File: src/rtl/consmax_pkg.sv
`default_nettype none
// +----------------------------------------------------------------------------+
// | Package     : consmax_pkg                                                  |
// | Description : Shared types and constants for the ConSmax LUT loader.       |
// |               - state_t        : loader FSM state encoding                 |
// |               - LUT_ADDR_DFLT  : default per-LUT address width             |
// |               - LUT_DATA_DFLT  : default LUT word width                     |
// |               - CHK_W          : checksum accumulator width                |
// | Revision    : 1.0 - initial release                                        |
// +----------------------------------------------------------------------------+
package consmax_pkg;

  // Loader FSM states.
  typedef enum logic [1:0] {
    ST_IDLE  = 2'd0,
    ST_DRAIN = 2'd1,
    ST_LOAD  = 2'd2,
    ST_DONE  = 2'd3
  } state_t;

  // Default LUT geometry: 16 entries per LUT, bf16-style words.
  localparam int LUT_ADDR_DFLT = 4;
  localparam int LUT_DATA_DFLT = 16;

  // Width of the wrap-around load checksum.
  localparam int CHK_W = 16;

endpackage : consmax_pkg
`default_nettype wire

File: src/rtl/consmax_lut_chk.sv
`default_nettype none
// +----------------------------------------------------------------------------+
// | Module      : consmax_lut_chk                                              |
// | Description : Wrap-around additive checksum over the transferred LUT words.|
// |               On clr the sum is zeroed, the expected value is latched and  |
// |               the mismatch flag is cleared. On chk_eval the running sum is |
// |               compared against the latched expectation; the result stays   |
// |               until the next clr.                                          |
// | Ports       : clk       in   clock                                         |
// |               rstn      in   async active-low reset                        |
// |               clr       in   clear sum / latch exp / clear mismatch        |
// |               en        in   accumulate data this cycle                    |
// |               data      in   CHK_W word to accumulate                      |
// |               exp       in   expected checksum (sampled on clr)            |
// |               chk_eval  in   compare sum against latched expectation       |
// |               mismatch  out  registered, sticky comparison result          |
// | Revision    : 1.0 - initial release                                        |
// +----------------------------------------------------------------------------+
module consmax_lut_chk
  import consmax_pkg::*;
(
  input  logic             clk,
  input  logic             rstn,
  input  logic             clr,
  input  logic             en,
  input  logic [CHK_W-1:0] data,
  input  logic [CHK_W-1:0] exp,
  input  logic             chk_eval,
  output logic             mismatch
);

  logic [CHK_W-1:0] sum;
  logic [CHK_W-1:0] exp_q;

  always_ff @(posedge clk or negedge rstn) begin
    if (!rstn) begin
      sum      <= '0;
      exp_q    <= '0;
      mismatch <= 1'b0;
    end else if (clr) begin
      sum      <= '0;
      exp_q    <= exp;
      mismatch <= 1'b0;
    end else begin
      // Natural CHK_W-bit overflow gives the wrap-around sum.
      if (en) begin
        sum <= sum + data;
      end
      if (chk_eval) begin
        mismatch <= (sum != exp_q);
      end
    end
  end

endmodule : consmax_lut_chk
`default_nettype wire

File: src/rtl/consmax_lut_loader.sv
`default_nettype none
// +----------------------------------------------------------------------------+
// | Module      : consmax_lut_loader                                           |
// | Description : Writer side of the ConSmax LUT write port. Accepts a         |
// |               valid/ready stream of LUT words, holds off the softmax       |
// |               datapath, waits DRAIN_CYC cycles for in-flight LUT reads to  |
// |               retire, then writes all 2*LUT_DEPTH entries in order         |
// |               (LUT0 then LUT1; address MSB selects LUT1).                  |
// | Build macro : CONSMAX_LUT_CHK_EN - enables the load checksum (chk_err).    |
// |               Undefined: cfg_chk ignored, chk_err tied low.                |
// | Ports       : clk        in   clock                                        |
// |               rstn       in   async active-low reset                       |
// |               start      in   load request pulse (accepted in IDLE only)   |
// |               cfg_chk    in   expected checksum, sampled on accepted start |
// |               in_data    in   LUT word stream                              |
// |               in_valid   in   in_data valid                                |
// |               in_ready   out  loader accepts in_data (state == LOAD)       |
// |               lut_waddr  out  LUT write address                            |
// |               lut_wen    out  LUT write enable                             |
// |               lut_wdata  out  LUT write data                               |
// |               dp_hold    out  hold upstream idata_valid low                |
// |               busy       out  loader not idle                              |
// |               done       out  pulse with the last entry write              |
// |               err_start  out  pulse: start seen while not idle             |
// |               chk_err    out  sticky checksum mismatch                     |
// | Revision    : 1.0 - initial release                                        |
// +----------------------------------------------------------------------------+
module consmax_lut_loader
  import consmax_pkg::*;
#(
  parameter int LUT_ADDR  = LUT_ADDR_DFLT,
  parameter int LUT_DATA  = LUT_DATA_DFLT,
  parameter int DRAIN_CYC = 3
) (
  input  logic                clk,
  input  logic                rstn,
  input  logic                start,
  input  logic [CHK_W-1:0]    cfg_chk,
  input  logic [LUT_DATA-1:0] in_data,
  input  logic                in_valid,
  output logic                in_ready,
  output logic [LUT_ADDR:0]   lut_waddr,
  output logic                lut_wen,
  output logic [LUT_DATA-1:0] lut_wdata,
  output logic                dp_hold,
  output logic                busy,
  output logic                done,
  output logic                err_start,
  output logic                chk_err
);

  // Drain counter sized to hold DRAIN_CYC-1 (at least one bit).
  localparam int DCNT_W = (DRAIN_CYC > 1) ? $clog2(DRAIN_CYC) : 1;
  localparam logic [DCNT_W-1:0] DRAIN_LAST = DCNT_W'(DRAIN_CYC - 1);
  // Address of the final entry across both LUTs.
  localparam logic [LUT_ADDR:0] CNT_LAST = '1;

  state_t              state;
  logic [LUT_ADDR:0]   cnt;
  logic [DCNT_W-1:0]   drain_cnt;

  logic                xfer;
  logic                start_ok;

  assign in_ready = (state == ST_LOAD);
  assign xfer     = in_valid && in_ready;
  assign start_ok = start && (state == ST_IDLE);

  always_ff @(posedge clk or negedge rstn) begin
    if (!rstn) begin
      state     <= ST_IDLE;
      cnt       <= '0;
      drain_cnt <= '0;
      lut_waddr <= '0;
      lut_wen   <= 1'b0;
      lut_wdata <= '0;
      dp_hold   <= 1'b0;
      busy      <= 1'b0;
      done      <= 1'b0;
      err_start <= 1'b0;
    end else begin
      lut_wen   <= 1'b0;
      done      <= 1'b0;
      // Any start outside IDLE (DONE included) is flagged and dropped.
      err_start <= start && (state != ST_IDLE);

      case (state)
        ST_IDLE: begin
          if (start) begin
            state     <= ST_DRAIN;
            cnt       <= '0;
            drain_cnt <= '0;
            dp_hold   <= 1'b1;
            busy      <= 1'b1;
          end
        end

        // dp_hold is already asserted; wait for reads issued before the hold
        // to propagate through idata_valid_reg -> lut_ren -> lut_rvalid.
        ST_DRAIN: begin
          if (drain_cnt == DRAIN_LAST) begin
            state <= ST_LOAD;
          end else begin
            drain_cnt <= drain_cnt + 1'b1;
          end
        end

        ST_LOAD: begin
          if (xfer) begin
            lut_wen   <= 1'b1;
            lut_waddr <= cnt;
            lut_wdata <= in_data;
            // Wraps to 0 after the last entry.
            cnt       <= cnt + 1'b1;
            if (cnt == CNT_LAST) begin
              state <= ST_DONE;
              done  <= 1'b1;
            end
          end
        end

        ST_DONE: begin
          state   <= ST_IDLE;
          dp_hold <= 1'b0;
          busy    <= 1'b0;
        end

        default: begin
          state   <= ST_IDLE;
          dp_hold <= 1'b0;
          busy    <= 1'b0;
        end
      endcase
    end
  end

`ifdef CONSMAX_LUT_CHK_EN
  logic [CHK_W-1:0] chk_data;

  // Words are zero-extended or truncated to the checksum width.
  assign chk_data = CHK_W'(in_data);

  consmax_lut_chk u_chk (
    .clk      (clk),
    .rstn     (rstn),
    .clr      (start_ok),
    .en       (xfer),
    .data     (chk_data),
    .exp      (cfg_chk),
    .chk_eval (state == ST_DONE),
    .mismatch (chk_err)
  );
`else
  logic unused_chk;

  assign unused_chk = ^{cfg_chk, start_ok};
  assign chk_err    = 1'b0;
`endif

endmodule : consmax_lut_loader
`default_nettype wire

File: config.mk
export PLATFORM = asap7
export DESIGN_NAME = consmax_lut_loader
export DESIGN_NICKNAME = d
export VERILOG_FILES = /design/src/rtl/consmax_pkg.sv /design/src/rtl/consmax_lut_chk.sv /design/src/rtl/consmax_lut_loader.sv
export SDC_FILE = /design/constraint.sdc
export NUM_CORES = 1
export LEC_CHECK = 0
export ABC_CLOCK_PERIOD_IN_PS = 260
export BUFFER_PORTS_ARGS = -buffer_cell BUFx2_ASAP7_75t_R
export CORE_MARGIN = 1.5
export CORE_UTILIZATION = 30
export CORNER = TC
export CTS_CLUSTER_SIZE = 14
export DETAILED_ROUTE_END_ITERATION = 8
export PLACE_DENSITY = 0.59
export SLEW_MARGIN = 20
export SYNTH_ARGS = -nofsm -noshare
export SYNTH_HDL_FRONTEND = slang
export SYNTH_SLANG_ARGS = --single-unit
File: constraint.sdc
# times in ps, capacitances in fF
create_clock -name clk -period 260 [get_ports clk]
set_clock_uncertainty 20 [all_clocks]
set_input_delay 52 -clock clk [delete_from_list [all_inputs] [get_ports clk]]
set_output_delay 52 -clock clk [all_outputs]
set_load 5 [all_outputs]
==> results of run 1 <==
==> worst max-delay path: cells and delay by family, from the launching register on <==
kind	cells	cell delay [ps]
buffers and inverters	2	49
DFF	1	79
and+or+nand+nor	1	19
==> routing by layer <==
| layer | track usage (%) | vias to the layer above | share of wire (%) |
|---|---|---|---|
| M7 | 0 | - | 0 |
| M6 | 0 | 0 | 0 |
| M5 | 1.36 | 0 | 5.6 |
| M4 | 2.56 | 30 | 13 |
| M3 | 6.82 | 89 | 42 |
| M2 | 8.73 | 876 | 39 |
| M1 | - | 632 | - |
==> cell families (layout without fill, tap and decap cells) <==
group,Yosys count,count (layout),share of synthesized area (%)
flops,34,34,54.4
buf+inv,45,97,12.1
other cells,2,35,0.369
compound gates,38,38,16.7
simple gates,43,43,16.5
==> final timing paths <==
| check | depth (start not counted) | endpoint | start |
|---|---|---|---|
| max | 3 | in_ready | state[0] |
| min reg2reg | 1 | lut_waddr[0] | lut_waddr[0] |
| min in group clk | 3 | lut_wdata[5] | in_data[5] |
| max in group asynchronous | 1 | lut_waddr[4] | rstn |
| max reg2reg | 5 | cnt[1] | state[0] |
| min | 1 | lut_wdata[0] | rstn |
==> power by group <==
group          internal [mW]  leakage, nW  switching, mW  total (mW)
clock                 0.0517        0.955         0.0511       0.103
sequential             0.229         5.64         0.0266       0.256
combinational          0.164         15.5          0.222       0.386
total                  0.445         22.1          0.300       0.745
==> registers in the layout (all words and copies together), names as in the netlist <==
signal,count
drain_cnt,2
lut_wdata,16
lut_wen,1
state,2
err_start,1
done,1
cnt,5
lut_waddr,5
busy,1
==> area by class of cell <==
cell class / count / area [µm²] / share of cell area [%]
clock buffer: 7 / 0.773 / 2.50
inverter: 35 / 1.66 / 5.38
timing repair buffer: 55 / 4.26 / 13.8
tie: 35 / 1.53 / 4.95
sequential: 34 / 12.9 / 41.7
multi-input combinational: 81 / 7.93 / 25.7
tap: 64 / 1.87 / 6.04
==> stage by stage <==
stage                     setup TNS [ps]  util [%]
after CTS                          -12.8      40.4
after floorplan                        0         -
after detailed placement               0      38.9
after global placement                 0      38.9
final                              -10.4      40.4
after global routing               -19.5      40.4
==> cell usage after synthesis (all sizes together) <==
cell	number
AND2	20
AND3	7
AO21	20
AO22	1
AO31	1
AOI21	4
BUF	10
DFFASRHQN	34
INV	35
NAND2	4
NOR3	1
OA21	10
OA211	1
OAI21	1
OR2	3
OR3	6
OR4	1
OR5	1
TIEHI	1
TIELO	1
==> repair_timing <==
action,4_1_cts,5_1_grt
hold buffers,1,0
endpoints found under the setup margin,1,3
gates cloned,0,0
pin swaps,0,0
hold endpoints to repair,1,0
setup buffers,2,0
gates resized for setup,4,2
==> impl_metrics.yaml, run 1 <==
setup_path:
  cp_cell_sequence: "BUFx3 > AND2x4 > BUFx6f"
  cpPeakStageDelay_ps: 79
  critPathSlowestCell: "DFFASRHQNx1"
  cp_data_required_time_ps: 188
  r2r_setup_slack_ps: 10
  setup.worst_path.end_class: "output port"
  crit_type: "flip-flop to output port"
  arrival_ps: 198
  path_max_fanout: 2
  startpoint_type: "flip-flop"
outcome:
  violations: "setup timing"
  status: "finished, violations left"
timing:
  setup_ws_ps: -10.4
  rsz0062_at_grt: "yes"
  setup_viol: 1
  hold_ws_ps: 1.01
  fin_crit_ps: 270
  hold_viol: 0
  fmaxAchievable_mhz: 3700
  relSlewSlack_pct: 52.5
  worstMarginPinSlew_ps: 152
  fin_crit_sh_pct: 104
  slew_violations: 0
synthesis:
  ys_warn_count: 1
  ys_seq_area_share_pct: 54.4
  yosys-top-cells-area: "DFFASRHQNx1 (54%), AND2x2 (7.4%), INVx1 (6.1%)"
  syn_area_um2: 23.7
  syn_inst: 162
  synth_top_area_share_pct: 54.4
  yosys.area.top_type: "DFFASRHQNx1"
  synth.distinct_cells: 28
  ys_ff_latch: 34
  syn_avg_cell_area_um2: 0.146
final_layout:
  drive_above_1_share_pct: 44.5
  final_area_um2: 30.9
  area.growth.synth_to_final_pct: 30.4
  insertedDiodeCount: 0
  mostFrequentLayoutCells: "BUFx2 (51), DFFASRHQNx1 (34), TIEHIx1 (34)"
  design.final.nets: 283
  final_common_cell: "BUFx2"
  layoutNonFillerInstCount: 311
  nFillCells: 427
drt:
  wl_m3_um: 191
  drt-total-wl_um: 450
  drt_iter0_markers: 38
  wl_per_cell_um: 1.45
  final_antenna_net_count: 0
  vias: 1627
  first_pass_iters: 2
  vias_per_cell: 5.23
  m4_wirelength_um: 57
  remaining_drc_errors: 0
  wirelength_m2_um: 176
floorplanning:
  dieArea_um2: 141
  chipHeight_um: 11.9
  start_util_pct: 31.0
  chipWidth_um: 11.9
  rows: 32
  io_pins: 64
  coreArea_um2: 76.5
clocking:
  cts.sinks: 34
  clockBufferDepth: 2
  cts_buffers: 5
  cts_max_level: 2
  tritoncts: "done"
  cts_root_buf: "BUFx2"
  path_clk_slew_ps: 29
  clkLatencyLatePin_ps: 52
power:
  fin_total_pwr_mw: 0.745
  p_leak_nw: 22.1
  power_density_nw_per_um2: 24100
  peakVddDrop_mv: 4.99
placed_design:
  placed_cell_area_um2: 29.7
  dp_cells: 301
  dpl_worst_slack_ps: 7.97
  io_buffers: 46
  hpwl_um: 331
  gp_congestion: 0.505
flow_run:
  max_cap_violations: 0
global_routing:
  grt_start_max_net_pins: 35
  grt_pass1_wl_um: 699
  grt_pass1_vias: 1481
  track_usage_pct: 3.92
  grt.overflow.total: 0
worst_hold_path:
  hp-class: "input pin to async pin"
No activity file was read; power rests on OpenSTA's default activity.
==> run 2: changes to the inputs <==
Settings changed: ABC_AREA from default to 1, PLACE_DENSITY 0.59 to 0.6.
==> impl_metrics.yaml, run 2 <==
outcome:
  status: "completed"
timing:
  fmaxAchievable_mhz: 3870
  hold_viol: 0
  worstMarginPinSlew_ps: 150
  setup_ws_ps: 1.68
  setup_viol: 0
  relSlewSlack_pct: 53.1
  fin_crit_ps: 258
  fin_crit_sh_pct: 99.4
  slew_violations: 0
  rsz0062_at_grt: "yes"
drt:
  first_pass_iters: 2
  wl_per_cell_um: 1.36
  vias: 1635
  remaining_drc_errors: 0
  vias_per_cell: 4.94
  final_antenna_net_count: 0
  drt-total-wl_um: 449
  drt_iter0_markers: 62
global_routing:
  grt_pass1_vias: 1675
  track_usage_pct: 4.17
  grt_pass1_wl_um: 745
  grt.overflow.total: 0
  grt_start_max_net_pins: 35
placed_design:
  io_buffers: 46
  placed_cell_area_um2: 29.8
  hpwl_um: 334
  dp_cells: 303
  gp_congestion: 0.498
  dpl_worst_slack_ps: 15.2
final_layout:
  reg_top3: "lut_wdata x16, cnt x5, lut_waddr x5"
  drive_above_1_share_pct: 40.4
  largest_reg_flops: 16
  multi_input_area_um2: 8.05
  insertedDiodeCount: 0
  design.final.nets: 303
  final_common_cell: "BUFx2"
  final_area_um2: 32.4
  layoutNonFillerInstCount: 331
  top_register: "lut_wdata"
  nFillCells: 421
  regArea_um2: 12.9
  mostFrequentLayoutCells: "BUFx2 (67), INVx1 (35), DFFASRHQNx1 (34), TIEHIx1 (34), AO21x1 (21)"
  area.growth.synth_to_final_pct: 37.4
synthesis:
  syn_avg_cell_area_um2: 0.145
  async_flop_share_pct: 100
  ys_warn_count: 1
  synth_most_common_cell: "INVx1"
  ys_seq_area_share_pct: 54.7
  yosys-top-cells-area: "DFFASRHQNx1 (55%), AO21x1 (7.8%), AND2x2 (6.7%)"
  synth_top_area_share_pct: 54.7
  yosys.area.top_type: "DFFASRHQNx1"
  ys.flop_type: "DFFASRHQNx1"
  synth_common_cells: "INVx1 (35), DFFASRHQNx1 (34), AO21x1 (21), AND2x2 (18), NAND2x1 (10)"
  syn_inst: 162
  synth.distinct_cells: 24
  ys_ff_latch: 34
  syn_area_um2: 23.6
clocking:
  cts_buffers: 5
  path_clk_slew_ps: 29
  cts_root_buf: "BUFx2"
  tritoncts: "done"
  cts_max_level: 2
  clockBufferDepth: 2
  clkLatencyLatePin_ps: 51
  cts.sinks: 34
setup_path:
  setup.worst_path.end_class: "output port"
  path_max_fanout: 2
  crit_type: "flip-flop to output port"
  startpoint_type: "flip-flop"
  cp_data_required_time_ps: 188
  arrival_ps: 186
power:
  peakVddDrop_mv: 5.23
  p_leak_nw: 21.3
  power_density_nw_per_um2: 24100
floorplanning:
  io_pins: 64
  chipWidth_um: 11.9
  coreArea_um2: 76.0
  start_util_pct: 31.0
  dieArea_um2: 141
  rows: 32
  chipHeight_um: 11.9
worst_hold_path:
  hp-class: "input pin to async pin"
flow_run:
  max_cap_violations: 0
-- run 2: routing by layer --
layer	routed length, µm	global-route usage [%]	up-vias
M1	-	-	656
M2	168	8.13	881
M3	216	8.43	69
M4	43	2.23	29
M5	21	1.64	0
M6	0	0	0
M7	0	0	-
-- run 2: cells by family after synthesis --
family | Yosys count | share of synthesized area, %
AOI/OAI and AO/OA | 37 | 15.5
buffers and inverters | 45 | 11.3
DFF | 34 | 54.7
other | 2 | 0.371
and+or+nand+nor | 44 | 18.2
-- run 2: through the flow --
step / hold WS [ps] / setup TNS [ps] / power [mW] / utilization, %
2_1_floorplan: 10.8 / 0 / 0.581 / -
3_3_place_gp: 36.3 / 0 / 0.667 / 39.2
3_5_place_dp: 37.2 / 0 / 0.670 / 39.2
4_1_cts: 4.97 / -12.5 / 0.790 / 42.4
5_1_grt: 3.45 / -7.69 / 0.814 / 42.6
6_report: 3.84 / 0 / 0.781 / 42.6
-- run 2: critical path, stage by stage (launching register included) --
cell,delay [ps]
DFFASRHQNx1,76
INVx4,15
NAND2x2,10
INVx1,11
BUFx3,23
-- run 2: area by class of cell --
class | instances | area share, %
clock buffers | 7 | 2.39
inverters | 38 | 5.41
multi-input cells | 81 | 24.9
flip-flops and latches | 34 | 39.8
well taps | 64 | 5.77
tie cells | 35 | 4.73
repair buffers | 72 | 17.0
-- run 2: where the power goes --
part | leakage, nW | switching [mW] | total (mW) | internal, mW
sequential | 5.54 | 0.0293 | 0.256 | 0.227
clock | 0.955 | 0.0497 | 0.101 | 0.0517
combinational | 14.8 | 0.245 | 0.423 | 0.178
-- run 2: path summary, 6_finish.rpt --
check | endpoint | startpoint | slack (ps) | cells past startpoint
setup / recovery | in_ready | state[1] | 2 | 4
hold / removal | lut_waddr[2] | rstn | 4 | 1
setup reg to reg | done | state[1] | 13 | 5
hold reg to reg | drain_cnt[1] | drain_cnt[1] | 35 | 1
max in group asynchronous | lut_wdata[7] | rstn | 185 | 1
min in group clk | lut_wdata[14] | in_data[14] | 12 | 3
-- run 2: what timing repair did --
action / CTS / global route
pin swaps: 1 / 1
hold buffers: 17 / 0
setup buffers: 4 / 1
endpoints found under the hold margin: 17 / 0
endpoints found under the setup margin: 1 / 20
gates resized for setup: 3 / 2
